==> src/rtl/cpu_pkg.sv <==
// Shared CPU definitions.
//   pcsrc encoding driven by main_decoder and consumed by fetch_unit/next_pc_mux.
//   fetch_state_t : state encoding of the fetch_unit FSM.
package cpu_pkg;

  localparam logic [1:0] PCSRC_PLUS4   = 2'b00;
  localparam logic [1:0] PCSRC_BRANCH  = 2'b01;
  localparam logic [1:0] PCSRC_JALR    = 2'b10;
  localparam logic [1:0] PCSRC_ILLEGAL = 2'b11;

  typedef enum logic [1:0] {
    FETCH = 2'd0,
    READY = 2'd1,
    HALT  = 2'd2
  } fetch_state_t;

endpackage

==> src/rtl/next_pc_mux.sv <==
// Combinational next-PC selection.
// Ports:
//   pc        in  32  address of the current instruction
//   pcsrc     in  2   next-PC select (see cpu_pkg PCSRC_*)
//   immext    in  32  sign-extended immediate
//   aluresult in  32  jalr target from the ALU
//   nextpc    out 32  selected next PC (sums wrap modulo 2^32)
//   pcplus4   out 32  pc + 4
//   illegal   out 1   pcsrc is illegal or the selected target is not word aligned
module next_pc_mux
  import cpu_pkg::*;
(
  input  logic [31:0] pc,
  input  logic [1:0]  pcsrc,
  input  logic [31:0] immext,
  input  logic [31:0] aluresult,
  output logic [31:0] nextpc,
  output logic [31:0] pcplus4,
  output logic        illegal
);

  assign pcplus4 = pc + 32'd4;

  always_comb begin
    nextpc = pcplus4;
    case (pcsrc)
      PCSRC_PLUS4:  nextpc = pcplus4;
      PCSRC_BRANCH: nextpc = pc + immext;
      // jalr clears bit 0 of the target
      PCSRC_JALR:   nextpc = aluresult & 32'hFFFF_FFFE;
      default:      nextpc = pcplus4;
    endcase
    // bit 1 set means a half-word target; handled the same as an illegal pcsrc
    illegal = (pcsrc == PCSRC_ILLEGAL) || nextpc[1];
  end

endmodule

==> src/rtl/fetch_unit.sv <==
// Instruction fetch unit: requests an instruction word at pc, holds it until
// commit, then advances pc according to pcsrc.
// Optional build macro: FETCH_TRAP_EN -- illegal/misaligned commits redirect
// to TRAP_PC with a one-cycle trap pulse instead of halting.
// Ports:
//   clk         in  1   clock, rising edge
//   rst         in  1   synchronous active-high reset
//   pcsrc       in  2   next-PC select, valid with commit
//   immext      in  32  sign-extended immediate, valid with commit
//   aluresult   in  32  jalr target, valid with commit
//   commit      in  1   current instruction retires this cycle
//   imem_req    out 1   instruction memory request
//   imem_addr   out 32  request address
//   imem_ack    in  1   memory returns data this cycle
//   imem_rdata  in  32  instruction word, valid with imem_ack
//   instr       out 32  held instruction
//   pc          out 32  address of instr
//   pcplus4     out 32  pc + 4 for link writeback
//   instrvalid  out 1   instr/pc valid and awaiting commit
//   trap        out 1   one-cycle trap pulse (0 without FETCH_TRAP_EN)
//
// state | meaning
// FETCH | request outstanding at pc, waiting for imem_ack
// READY | instr held, waiting for commit
// HALT  | stopped after illegal commit, left only by rst
module fetch_unit
  import cpu_pkg::*;
#(
  parameter logic [31:0] RESET_PC = 32'h0000_0000,
  parameter logic [31:0] TRAP_PC  = 32'h0000_0100
) (
  input  logic        clk,
  input  logic        rst,
  input  logic [1:0]  pcsrc,
  input  logic [31:0] immext,
  input  logic [31:0] aluresult,
  input  logic        commit,
  output logic        imem_req,
  output logic [31:0] imem_addr,
  input  logic        imem_ack,
  input  logic [31:0] imem_rdata,
  output logic [31:0] instr,
  output logic [31:0] pc,
  output logic [31:0] pcplus4,
  output logic        instrvalid,
  output logic        trap
);

  // Redirect targets are fetch addresses and must be word aligned.
  if ((RESET_PC[1:0] != 2'b00) || (TRAP_PC[1:0] != 2'b00)) begin : g_align_check
    $error("fetch_unit: RESET_PC and TRAP_PC must be word aligned");
  end

  fetch_state_t state, state_next;
  logic [31:0]  pc_next, instr_next, nextpc;
  logic         illegal;

  next_pc_mux u_next_pc_mux (
    .pc        (pc),
    .pcsrc     (pcsrc),
    .immext    (immext),
    .aluresult (aluresult),
    .nextpc    (nextpc),
    .pcplus4   (pcplus4),
    .illegal   (illegal)
  );

  assign imem_req   = (state == FETCH);
  assign imem_addr  = pc;
  assign instrvalid = (state == READY);

  always_ff @(posedge clk) begin
    if (rst) begin
      state <= FETCH;
      pc    <= RESET_PC;
      instr <= '0;
    end else begin
      state <= state_next;
      pc    <= pc_next;
      instr <= instr_next;
    end
  end

`ifdef FETCH_TRAP_EN
  logic trap_next;

  always_ff @(posedge clk) begin
    if (rst) trap <= 1'b0;
    else     trap <= trap_next;
  end
`else
  assign trap = 1'b0;
`endif

  always_comb begin
    state_next = state;
    pc_next    = pc;
    instr_next = instr;
`ifdef FETCH_TRAP_EN
    trap_next  = 1'b0;
`endif
    case (state)
      FETCH: begin
        if (imem_ack) begin
          instr_next = imem_rdata;
          state_next = READY;
        end
      end
      READY: begin
        if (commit) begin
          if (illegal) begin
`ifdef FETCH_TRAP_EN
            pc_next    = TRAP_PC;
            trap_next  = 1'b1;
            state_next = FETCH;
`else
            state_next = HALT;
`endif
          end else begin
            pc_next    = nextpc;
            state_next = FETCH;
          end
        end
      end
      HALT:    state_next = HALT;
      default: state_next = FETCH;
    endcase
  end

endmodule
==> config.mk <==
export PLATFORM = asap7
export DESIGN_NAME = fetch_unit
export DESIGN_NICKNAME = d
export VERILOG_FILES = /design/src/rtl/cpu_pkg.sv /design/src/rtl/next_pc_mux.sv /design/src/rtl/fetch_unit.sv
export SDC_FILE = /design/constraint.sdc
export NUM_CORES = 1
export LEC_CHECK = 0
export BUFFER_PORTS_ARGS = -buffer_cell BUFx2_ASAP7_75t_R
export CAP_MARGIN = 20
export CORE_ASPECT_RATIO = 0.5
export CORE_UTILIZATION = 49
export CORNER = TC
export DETAILED_ROUTE_END_ITERATION = 6
export GPL_TIMING_DRIVEN = 0
export PLACE_DENSITY = 0.9
export SYNTH_ARGS = -nofsm -noshare
export SYNTH_HDL_FRONTEND = slang
export SYNTH_HIERARCHICAL = 1
export SYNTH_MINIMUM_KEEP_SIZE = 0
export SYNTH_SLANG_ARGS = --single-unit
==> constraint.sdc <==
# times in ps, capacitances in fF
create_clock -name clk -period 430 [get_ports clk]
set_clock_uncertainty 10 [all_clocks]
set_input_delay 21.5 -clock clk [delete_from_list [all_inputs] [get_ports clk]]
set_output_delay 21.5 -clock clk [all_outputs]
set_load 0.5 [all_outputs]
=== Yosys cells after proc, flatten, opt, wreduce, memory -nomap -nowiden ===
Cells that the tools add are included.

* Mux-type cells: 5
* Reduce and logical (&&, ||, !) cells: 5
* Equal/unequal tests: 7
* $add $sub $neg: 2
* Bitwise gates (word level): 1

{| class="wikitable"
|+ Operator list
! kind !! number
|-
| $pmux W32 S2 || 1
|-
| $add A32 B3 Y32 const B || 1
|-
| $add A32 B32 Y32 || 1
|-
| $eq A2 B2 Y1 const B || 3
|-
| $mux W2 || 3
|-
| $pmux W2 S3 || 1
|-
| $eq A2 B1 Y1 const B || 2
|-
| $reduce_and A2 Y1 || 2
|-
| $reduce_and A3 Y1 || 1
|-
| $logic_not A2 Y1 || 1
|-
| $ne A2 B1 Y1 const B || 1
|-
| $ne A2 B2 Y1 const B || 1
|-
| $logic_or A1 B1 Y1 || 1
|-
| $not A1 Y1 || 1
|}

* Flip-flop bits (word level): 66
* Input port bits: 102

=== Longest topological paths before layout ===
Gate-level depths: netlist of run 1.

* Depth in word-level cells: 6
* Gate-level depth with buffers: 13
* Depth with buffers taken out: 13

=== Cells and area by module ===
The synthesis of run 1 kept the hierarchy.

{| class="wikitable"
|+ Modules (own cells, without submodules)
! module !! cells an instance !! area each (um2) !! instances
|-
| next_pc_mux || 509 || 56.308 || 1
|-
| fetch_unit || 338 || 43.113 || 1
|}

=== Worst setup path before layout of run 1 ===
OpenSTA, ideal clock, no wires.

* Kind: register -> register
* Start point: register pc[5] (netlist: imem_addr[5])
* End point: register pc[28] (netlist: imem_addr[28])
* Data required time: 413.2 ps
* Library setup time: 6.8 ps
* Setup slack: -45.6 ps
* Stages on the path, launching flop included: 12
* Arrival time: 458.9 ps
* Cells stage by stage: DFFHQNx1 INVx1 AND5x2 AND3x2 AND5x1 AND5x2 AND4x2 XOR2x2 AO22x1 OR3x2 OR5x1 OA211x2

* Word-level cells in the longest chain between the ends: 2

{| class="wikitable"
|+ RTL lines
! element !! RTL line !! source
|-
| start, declared || fetch_unit.sv:43 || <nowiki>output logic [31:0] pc,</nowiki>
|-
| start signal, assigned || fetch_unit.sv:79 || <nowiki>pc <= pc_next;</nowiki>
|-
| $add A32 B3 Y32 || next_pc_mux.sv:22 || <nowiki>assign pcplus4 = pc + 32'd4;</nowiki>
|-
| via pcplus4[28] || fetch_unit.sv:44 || <nowiki>output logic [31:0] pcplus4,</nowiki>
|-
| $pmux W32 S2 || next_pc_mux.sv:26 || <nowiki>case (pcsrc)</nowiki>
|-
| via nextpc[28] || fetch_unit.sv:55 || <nowiki>logic [31:0] pc_next, instr_next, nextpc;</nowiki>
|}

The timed path passes the listed nets, and every way through them passes these cells.
A chain may end at the register's enable or synchronous reset.

=== Final worst setup path of run 1 ===
* Start point: register pc[21] (netlist: imem_addr[21])
* End point: register pc[31] (netlist: imem_addr[31])

* Word-level cells in the longest chain between the ends: 2

{| class="wikitable"
|+ RTL lines
! element !! RTL line
|-
| $add A32 B3 Y32 or $add A32 B32 Y32 (tied branches) || next_pc_mux.sv:22, next_pc_mux.sv:28
|-
| $pmux W32 S2 * || next_pc_mux.sv:26
|-
| via nextpc[31] || fetch_unit.sv:55
|}

Mark *: on every way through the listed nets, which the timed path passes. The rest lies on a longest branch.

==> results.sh, run 1 <==
export IMPL_diodes=0
export IMPL_whs_endpoint="state[1]"
export IMPL_firstDrtPassIters=4
export IMPL_ctsRootBufferMaster="BUFx4"
export IMPL_max_freq_mhz=2170
export IMPL_reg2regPathDepth=13
export IMPL_cts_max_level=3
export IMPL_critPathBufInv=3
export IMPL_route_detailed_drc=0
export IMPL_cp_common_cell="OA211x2"
export IMPL_crit_type="flop to flop"
export IMPL_syn_to_final_growth_pct=33.5
export IMPL_synth_top_cell_area_share_pct=19.4
export IMPL_yosysTopAreaCell="DFFHQNx1"
export IMPL_power_frac_comb_pct=44.0
export IMPL_crit_family="simple AND/OR/NAND/NOR gates"
export IMPL_hold_path_startpoint="commit"
export IMPL_setup_ws_ps=-31.4
export IMPL_timing_rr_end="imem_addr[31]"
export IMPL_numCtsBuffers=9
export IMPL_critPathMaxStageDelay_ps=58
export IMPL_min_path_cells=4
export IMPL_synth_cell_types=45
export IMPL_start_util_pct=49.5
export IMPL_cts_reportedPaths_clkPinSlew_ps=27
export IMPL_cts_sinks=66
export IMPL_die_h_um=12.1
export IMPL_p_int_uw=402
export IMPL_grt_max_degree=14
export IMPL_gp_congestion=0.605
export IMPL_synth_cells=847
export IMPL_critical_path_cell_chain="INVx2, BUFx3, XOR2x2, AND4x2, BUFx3, AND3x1, AO32x1, OR5x1, OA211x2, XNOR2x2, OA211x2, OR5x2, OA211x2"
export IMPL_clkPwrFrac_pct=22.6
export IMPL_ys_seq_elements=66
export IMPL_worst_setup_path_end_kind="flop"
export IMPL_ant_nets=0
export IMPL_row_count=37
export IMPL_die_area_sq_um=267
export IMPL_drive_gt1_share_pct=72.0
export IMPL_cp_data_required_time_ps=482
export IMPL_clk_latency_ps=66
export IMPL_nNetsFinal=1311
export IMPL_ys_seq_area_share_pct=19.4
export IMPL_cts_tree="done"
export IMPL_grt_pass1_vias=9254
export IMPL_synth_warnings=33
export IMPL_cp_max_fo=4
export IMPL_coreArea_sq_um=201
export IMPL_grt_setup_unrepaired="true"
export IMPL_drtIter0Drc=336
export IMPL_pre_cts_ws_ps=-51.4
export IMPL_grt_usage_pct=13.3
export IMPL_portBuffers=227
export IMPL_crit_slowest_cell="DFFHQNx1"
export IMPL_ys_flop_type="DFFHQNx1"
export IMPL_crit_arrival_ps=513
export IMPL_via_per_inst=8.01
export IMPL_violations="negative setup slack"
export IMPL_grt_overflow=0
export IMPL_rr_startpoint="imem_addr[21]"
export IMPL_total_power_uw=605
export IMPL_final_hold_violation_count=0
export IMPL_power_frac_seq_pct=33.5
export IMPL_relSlewSlack_pct=74.0
export IMPL_p_per_area_nw_per_um2=4560
export IMPL_start_kind="flop"
export IMPL_cp_startpoint="imem_addr[21]"
export IMPL_worst_pin_slew_ps=83.3
export IMPL_drt_total_wl_um=3170
export IMPL_stdcell_area_sq_um=133
export IMPL_swShare_pct=33.5
export IMPL_dieWidth_um=22.1
export IMPL_yosys_top_cells_area="DFFHQNx1 19%, OA211x2 12%, XOR2x2 11%"
export IMPL_synthArstFlopShare_pct=0
export IMPL_yosysMostFrequentCell="OA211x2"
export IMPL_finalCriticalPeriod_ps=461
export IMPL_grt_pass1_wl_um=4600
export IMPL_drv_cap=0
export IMPL_wl_per_cell_um=2.46
export IMPL_switching_power_uw=202
export IMPL_setup_viol=17
export IMPL_holdWs_ps=7.77
export IMPL_placed_area_sq_um=119
export IMPL_final_max_slew_viol_count=0
export IMPL_fin_util_pct=66.2
export IMPL_syn_nets=950
export IMPL_place_hpwl_um=2310
export IMPL_syn_area_sq_um=99.4
export IMPL_outcome="complete, but fails checks"
export IMPL_cts_buffer_depth=2
export IMPL_vias=10300
export IMPL_ioPinCount=233
export IMPL_synth_commonest_cells="104 x OA211x2, 74 x BUFx2, 74 x INVx1, 67 x AO21x1"
export IMPL_period_share_pct=107
export IMPL_hp_class="input pin to flop"
export IMPL_synth_area_per_cell_sq_um=0.117
export IMPL_ff2ff_setup_slack_ps=-31
export IMPL_ir_drop_v=0.00257
export IMPL_leakage_uw=0.146
[through the flow]
stage	cells	TNS, ps
after global placement	1148	-499
after global routing	1287	-324
after CTS	1255	-174
after floorplan	847	-139
after detailed placement	1148	-548
final	1287	-203
[power groups by stage]
stage / Clock, uW / Combinational (uW) / Sequential [uW]
6_report: 136 / 266 / 203
3_5_place_dp: 0 / 236 / 210
5_1_grt: 142 / 274 / 203
4_1_cts: 137 / 253 / 202
3_3_place_gp: 0 / 234 / 209
2_1_floorplan: 0 / 173 / 209
[cell families after synthesis]
| kind of cell | after synthesis | share of synthesized area (%) |
|---|---|---|
| fa+ha+maj | 24 | 3.24 |
| xor+xnor | 86 | 13.9 |
| simple gates | 260 | 25.2 |
| compound gates | 234 | 26.4 |
| other cells | 1 | 0.0440 |
| flops | 66 | 19.4 |
| buf+inv | 176 | 11.9 |
[worst min-delay path, stage by stage]
cell	delay [ps]
BUFx2	15
BUFx2	20
AND4x2	18
OA21x2	22
[how the worst max path moves through the flow]
stage	to	slack, ps	cells past startpoint
5_1_grt	imem_addr[31]	-37	13
4_1_cts	imem_addr[25]	-25	12
6_report	imem_addr[31]	-31	13
3_5_place_dp	imem_addr[31]	-51	12
2_1_floorplan	imem_addr[30]	-22	12
3_3_place_gp	imem_addr[30]	-46	11
[metal layers]
layer	track usage (%)	wire, um
M7	0	0
M4	4.67	502
M5	4.43	174
M2	27.6	932
M6	0	1
M3	28.0	1560
[flip-flops by register name, summed over array words and instances (netlist names)]
| signal | cells |
|---|---|
| state | 2 |
| imem_addr | 32 |
| instr | 32 |
[cell type report]
class / count / area (sq um)
Tap cell: 74 / 2.16
Inverter: 77 / 3.91
Buffer: 91 / 7.83
Multi-Input combinational cell: 604 / 70.0
Timing Repair Buffer: 358 / 27.7
Clock inverter: 6 / 0.802
Clock buffer: 10 / 1.12
Sequential cell: 66 / 19.2
Fill cell: 838 / 67.9
Tie cell: 1 / 0.0437
[timing repair]
action,4_1_cts,5_1_grt
pin swaps,77,61
endpoints found under the hold margin,32,1
setup endpoints to repair,24,20
setup buffers,61,34
resized for setup,32,10
hold buffers,35,1
[cell usage in the layout, fill, tap and decap left out, types with 5 or more instances in the layout]
cell type and instances:
AND3x1 35, AO221x1 25, XNOR2x2 20, XOR2x2 66
AO21x2 5, AND4x2 5, OA21x2 13, AND4x1 13
AND2x2 55, BUFx6f 14, BUFx3 105, OR5x1 30
MAJx2 23, OA211x2 104, BUFx2 328, INVx3 9
DFFHQNx1 66, AO22x1 7, INVx1 52, AND5x2 7
OR3x1 9, BUFx4 10, NAND2x1 17, INVx2 16
AO21x1 63, AOI21x1 7, OR2x2 66
Power figures use the tool's default switching activity.
==> inputs of run 2 (changes only) <==
- BUFFER_PORTS_ARGS: -buffer_cell BUFx2_ASAP7_75t_R -> unset
- CORE_ASPECT_RATIO: 0.5 -> 0.9
- CORE_UTILIZATION: 49 -> 59
- DONT_BUFFER_PORTS: unset -> 1
- SETUP_SLACK_MARGIN: unset -> 50.0
==> run 2 against run 1 <==
Against the previous run: the flow still finishes with violations (negative setup slack); sequential share of layout area is 1.8 points higher; power is 4.1% higher; combinational power is 16% lower; worst setup slack worse by 14 ps; sequential power hardly changed; utilization is 5.1 points higher; sequential cell count stayed put; cell count is 16% lower; fmax is 3.0% lower; critical path type unchanged; largest power group unchanged.
==> results.sh, run 2 (same netlist as run 1, synthesis figures left out) <==
export IMPL_outcome="complete, but fails checks"
export IMPL_violations="negative setup slack"
export IMPL_max_freq_mhz=2100
export IMPL_critPathBufInv=2
export IMPL_switching_power_uw=189
export IMPL_syn_to_final_growth_pct=18.5
export IMPL_gp_congestion=0.636
export IMPL_swShare_pct=30.0
export IMPL_critical_path_cell_chain="INVx2, BUFx6f, AND5x2, AND3x4, AND5x2, AND5x2, AND4x1, XOR2x2, AO21x1, OA211x2, OR5x2, OA211x2"
export IMPL_finalCriticalPeriod_ps=476
export IMPL_crit_family="simple AND/OR/NAND/NOR gates"
export IMPL_cts_sinks=66
export IMPL_critPathMaxStageDelay_ps=56
export IMPL_final_hold_violation_count=0
export IMPL_portBuffers=0
export IMPL_p_int_uw=441
export IMPL_cp_data_required_time_ps=484
export IMPL_place_hpwl_um=2140
export IMPL_die_h_um=14.3
export IMPL_hp_class="input pin to flop"
export IMPL_diodes=0
export IMPL_fin_util_pct=71.3
export IMPL_clkPwrFrac_pct=32.2
export IMPL_total_power_uw=629
export IMPL_firstDrtPassIters=4
export IMPL_cp_common_cell="AND5x2"
export IMPL_cp_max_fo=7
export IMPL_ir_drop_v=0.00289
export IMPL_drt_total_wl_um=3040
export IMPL_final_max_slew_viol_count=0
export IMPL_grt_max_degree=14
export IMPL_period_share_pct=111
export IMPL_grt_overflow=0
export IMPL_coreArea_sq_um=165
export IMPL_grt_pass1_wl_um=4400
export IMPL_ioPinCount=233
export IMPL_numCtsBuffers=9
export IMPL_layout_common_cells="135 x BUFx2, 104 x OA211x2, 66 x DFFHQNx1, 66 x XOR2x2, 65 x OR2x2"
export IMPL_grt_setup_unrepaired="true"
export IMPL_power_frac_comb_pct=35.6
export IMPL_leakage_uw=0.126
export IMPL_worst_pin_slew_ps=81.9
export IMPL_crit_type="flop to flop"
export IMPL_ctsRootBufferMaster="BUFx4"
export IMPL_cts_reportedPaths_clkPinSlew_ps=26
export IMPL_drv_cap=0
export IMPL_drtIter0Drc=215
export IMPL_wl_per_cell_um=2.82
export IMPL_grt_pass1_vias=8159
export IMPL_power_frac_seq_pct=32.2
export IMPL_cts_buffer_depth=2
export IMPL_cts_max_level=3
export IMPL_crit_arrival_ps=529
export IMPL_route_detailed_drc=0
export IMPL_final_common_cell="BUFx2"
export IMPL_worst_setup_path_end_kind="flop"
export IMPL_pre_cts_ws_ps=-54.0
export IMPL_die_area_sq_um=225
export IMPL_ant_nets=0
export IMPL_crit_slowest_cell="DFFHQNx1"
export IMPL_drive_gt1_share_pct=65.4
export IMPL_grt_usage_pct=15.6
export IMPL_setup_viol=22
export IMPL_start_util_pct=60.1
export IMPL_nNetsFinal=1086
export IMPL_vias=9206
export IMPL_via_per_inst=8.54
export IMPL_setup_ws_ps=-45.7
export IMPL_p_per_area_nw_per_um2=5340
export IMPL_clk_latency_ps=67
export IMPL_start_kind="flop"
export IMPL_holdWs_ps=3.60
export IMPL_cts_tree="done"
export IMPL_dieWidth_um=15.7
export IMPL_row_count=45
export IMPL_relSlewSlack_pct=74.4
==> run 2: worst paths after layout <==
kind,startpoint,to,slack [ps],cells after the start
worst min register to register,instr[12],instr[12],67,2
worst max register to register,imem_addr[2],imem_addr[31],-46,12
worst min-delay path,rst,state[1],4,4
worst max-delay path,imem_addr[2],imem_addr[31],-46,12
==> run 2: tightest hold or removal path: stages <==
cell and delay [ps]:
BUFx2 15, INVx1 10, BUFx2 29, OA21x2 21
==> run 2: cell type report <==
cell class	instances	area, sq um
fillers	785	47.5
plain buffers	99	9.00
repair buffers	123	10.2
flip-flops and latches	66	19.2
multi-input cells	604	70.1
inverters	77	3.78
clock inverters	3	0.335
tie cells	1	0.0437
well taps	90	2.62
repair inverters	2	0.0875
clock buffers	13	2.43
==> run 2: per-stage QoR <==
step | instances | instance area, sq um | TNS [ps]
floorplan | 847 | 101 | -140
global route | 1078 | 118 | -801
CTS | 1057 | 116 | -548
detailed placement | 937 | 103 | -553
finish | 1078 | 118 | -633
global placement | 937 | 103 | -525
==> run 2: routing by layer <==
metal / vias up / wire (um) / global-route usage, %
M1: 3288 / - / -
M2: 4788 / 895 / 33.2
M3: 962 / 1390 / 29.5
M4: 159 / 571 / 7.05
M5: 5 / 179 / 6.18
M6: 4 / 3 / 0.143
M7: - / 4 / 0.202
==> run 2: timing repair <==
action	4_1_cts	5_1_grt
hold buffers	71	0
gates cloned	3	0
gates resized for setup	37	7
setup buffers	30	21
hold endpoints to repair	36	0
setup endpoints to repair	43	44
pin swaps	93	50
==> run 2: power groups by stage <==
stage               Combinational [uW]  Sequential, uW  Clock (uW)
finish                             224             203         203
global route                       231             203         207
CTS                                216             202         201
detailed placement                 194             210           0
global placement                   192             209           0
floorplan                          173             209           0
==> inputs of run 3 (changes only) <==
--- a/config.mk
+++ b/config.mk
@@ -10,4 +10,5 @@
 export CORE_UTILIZATION = 59
 export CORNER = TC
+export CTS_CLUSTER_SIZE = 10
 export DETAILED_ROUTE_END_ITERATION = 6
 export DONT_BUFFER_PORTS = 1
--- a/constraint.sdc
+++ b/constraint.sdc
@@ -4,3 +4,3 @@
 set_input_delay 21.5 -clock clk [delete_from_list [all_inputs] [get_ports clk]]
 set_output_delay 21.5 -clock clk [all_outputs]
-set_load 0.5 [all_outputs]
+set_load 10 [all_outputs]
==> run 3 against run 2 <==
Against the previous run: the run still ends with negative setup slack unresolved; cell area is essentially flat; sequential share of layout area is essentially flat; wire length shrank 1.8%; sequential power is essentially flat; count of clock-buffer cells in the layout shrank 2; clock power shrank 21%.
==> results.sh, run 3 (same netlist as run 1, synthesis figures left out) <==
export IMPL_outcome="complete, but fails checks"
export IMPL_violations="negative setup slack"
export IMPL_whs_endpoint="state[0]"
export IMPL_drive_gt1_share_pct=65.9
export IMPL_wl_per_cell_um=2.77
export IMPL_leakage_uw=0.128
export IMPL_gp_congestion=0.636
export IMPL_grt_setup_unrepaired="true"
export IMPL_crit_type="flop to flop"
export IMPL_max_freq_mhz=1950
export IMPL_numCtsBuffers=9
export IMPL_power_frac_seq_pct=30.7
export IMPL_setup_viol=34
export IMPL_start_util_pct=60.1
export IMPL_ff2ff_setup_slack_ps=-82
export IMPL_coreArea_sq_um=165
export IMPL_vias=9193
export IMPL_placedCellCount=937
export IMPL_dieWidth_um=15.7
export IMPL_drtIter0Drc=267
export IMPL_cts_tree="done"
export IMPL_period_share_pct=119
export IMPL_finalCriticalPeriod_ps=512
export IMPL_grt_usage_pct=15.1
export IMPL_drv_cap=0
export IMPL_via_per_inst=8.53
export IMPL_m3_length_um=1350
export IMPL_nNetsFinal=1086
export IMPL_ant_nets=0
export IMPL_swShare_pct=40.0
export IMPL_p_per_area_nw_per_um2=5610
export IMPL_timing_rr_end="imem_addr[31]"
export IMPL_grt_pass1_wl_um=4310
export IMPL_portBuffers=0
export IMPL_route_detailed_drc=0
export IMPL_cts_sinks=66
export IMPL_cts_reportedPaths_clkPinSlew_ps=26
export IMPL_die_area_sq_um=225
export IMPL_switching_power_uw=265
export IMPL_wl_m4_um=560
export IMPL_cp_data_required_time_ps=483
export IMPL_clkPwrFrac_pct=24.2
export IMPL_setup_ws_ps=-82.3
export IMPL_grt_overflow=0
export IMPL_place_hpwl_um=2130
export IMPL_grt_max_degree=14
export IMPL_grt_pass1_vias=8036
export IMPL_start_kind="flop"
export IMPL_min_path_cells=4
export IMPL_reg2regPathDepth=12
export IMPL_die_h_um=14.3
export IMPL_worst_pin_slew_ps=170
export IMPL_rr_startpoint="imem_addr[2]"
export IMPL_ir_drop_v=0.00205
export IMPL_crit_arrival_ps=565
export IMPL_final_common_cell="BUFx2"
export IMPL_row_count=45
export IMPL_layout_common_cells="136 x BUFx2, 104 x OA211x2, 66 x DFFHQNx1, 66 x XOR2x2, 65 x OR2x2"
export IMPL_final_max_slew_viol_count=0
export IMPL_power_frac_comb_pct=45.2
export IMPL_worst_setup_path_end_kind="flop"
export IMPL_hold_path_startpoint="rst"
export IMPL_diodes=0
export IMPL_final_hold_violation_count=0
export IMPL_cp_max_fo=4
export IMPL_ioPinCount=233
export IMPL_p_int_uw=397
export IMPL_holdWs_ps=4.99
export IMPL_firstDrtPassIters=4
export IMPL_ctsRootBufferMaster="BUFx4"
export IMPL_relSlewSlack_pct=46.9
export IMPL_fin_cells=1078
export IMPL_syn_to_final_growth_pct=18.5
export IMPL_m2Wirelength_um=886
export IMPL_clk_latency_ps=66
export IMPL_cts_max_level=3
export IMPL_drt_total_wl_um=2980
export IMPL_cts_buffer_depth=2
export IMPL_hp_class="input pin to flop"
==> run 3: cell type report <==
class	instances	area, sq um
sequential	66	19.2
buffer	99	8.84
fill	746	47.5
clock buffer	11	1.56
tap	90	2.62
tie	1	0.0437
timing repair buffer	124	10.9
clock inverter	5	0.510
timing repair inverter	1	0.0583
multi-input combinational	604	70.1
inverter	77	4.05
==> run 3: how the worst max path moves through the flow <==
stage,start,endpoint,slack (ps),cells after the start
floorplan,imem_addr[2],imem_addr[31],-70,12
global placement,imem_addr[2],imem_addr[28],-93,12
detailed placement,imem_addr[21],imem_addr[31],-95,12
CTS,imem_addr[3],imem_addr[31],-79,13
global route,imem_addr[2],imem_addr[31],-87,12
finish,imem_addr[2],imem_addr[31],-82,12
==> run 3: per-layer routing <==
metal | part of all wire (%) | track usage (%)
M6 | 0.27 | 0
M3 | 45 | 28.9
M4 | 19 | 7.86
M2 | 30 | 31.9
M5 | 5.9 | 5.37
M7 | 0 | 0
==> run 3: metrics by stage <==
stage | setup TNS (ps) | util (%) | total power, uW | worst slack [ps] | cell area, sq um
global placement | -1150 | 62.7 | 480 | -92.6 | 104
CTS | -1245 | 69.3 | 649 | -79.2 | 115
floorplan | -678 | - | 460 | -70.4 | 101
detailed placement | -1182 | 62.7 | 482 | -95.0 | 104
global route | -1680 | 71.3 | 673 | -86.8 | 118
finish | -1448 | 71.3 | 662 | -82.3 | 118
==> run 3: critical path, cell delays in order (launching register included) <==
cell and delay [ps]:
DFFHQNx1 59, INVx3 29, BUFx6f 26, AND5x2 40
AND3x4 30, AND5x2 40, AND5x2 39, AND4x1 37
XOR2x2 47, AO21x1 30, OA211x2 34, OR5x2 45
OA211x2 37
==> run 3: timing repair <==
item / CTS / global route
hold buffers: 70 / 1
hold endpoints to repair: 36 / 1
setup buffers: 28 / 24
pin swaps: 41 / 76
gates resized for setup: 33 / 20
cloned: 2 / 0
endpoints found under the setup margin: 48 / 51
==> run 3: power by group through the flow <==
| stage | Clock [uW] | Combinational [uW] | Sequential [uW] |
|---|---|---|---|
| after global placement | 0 | 270 | 210 |
| after floorplan | 0 | 251 | 210 |
| after global routing | 163 | 306 | 204 |
| after CTS | 157 | 290 | 203 |
| after detailed placement | 0 | 272 | 210 |
| final | 160 | 299 | 203 |
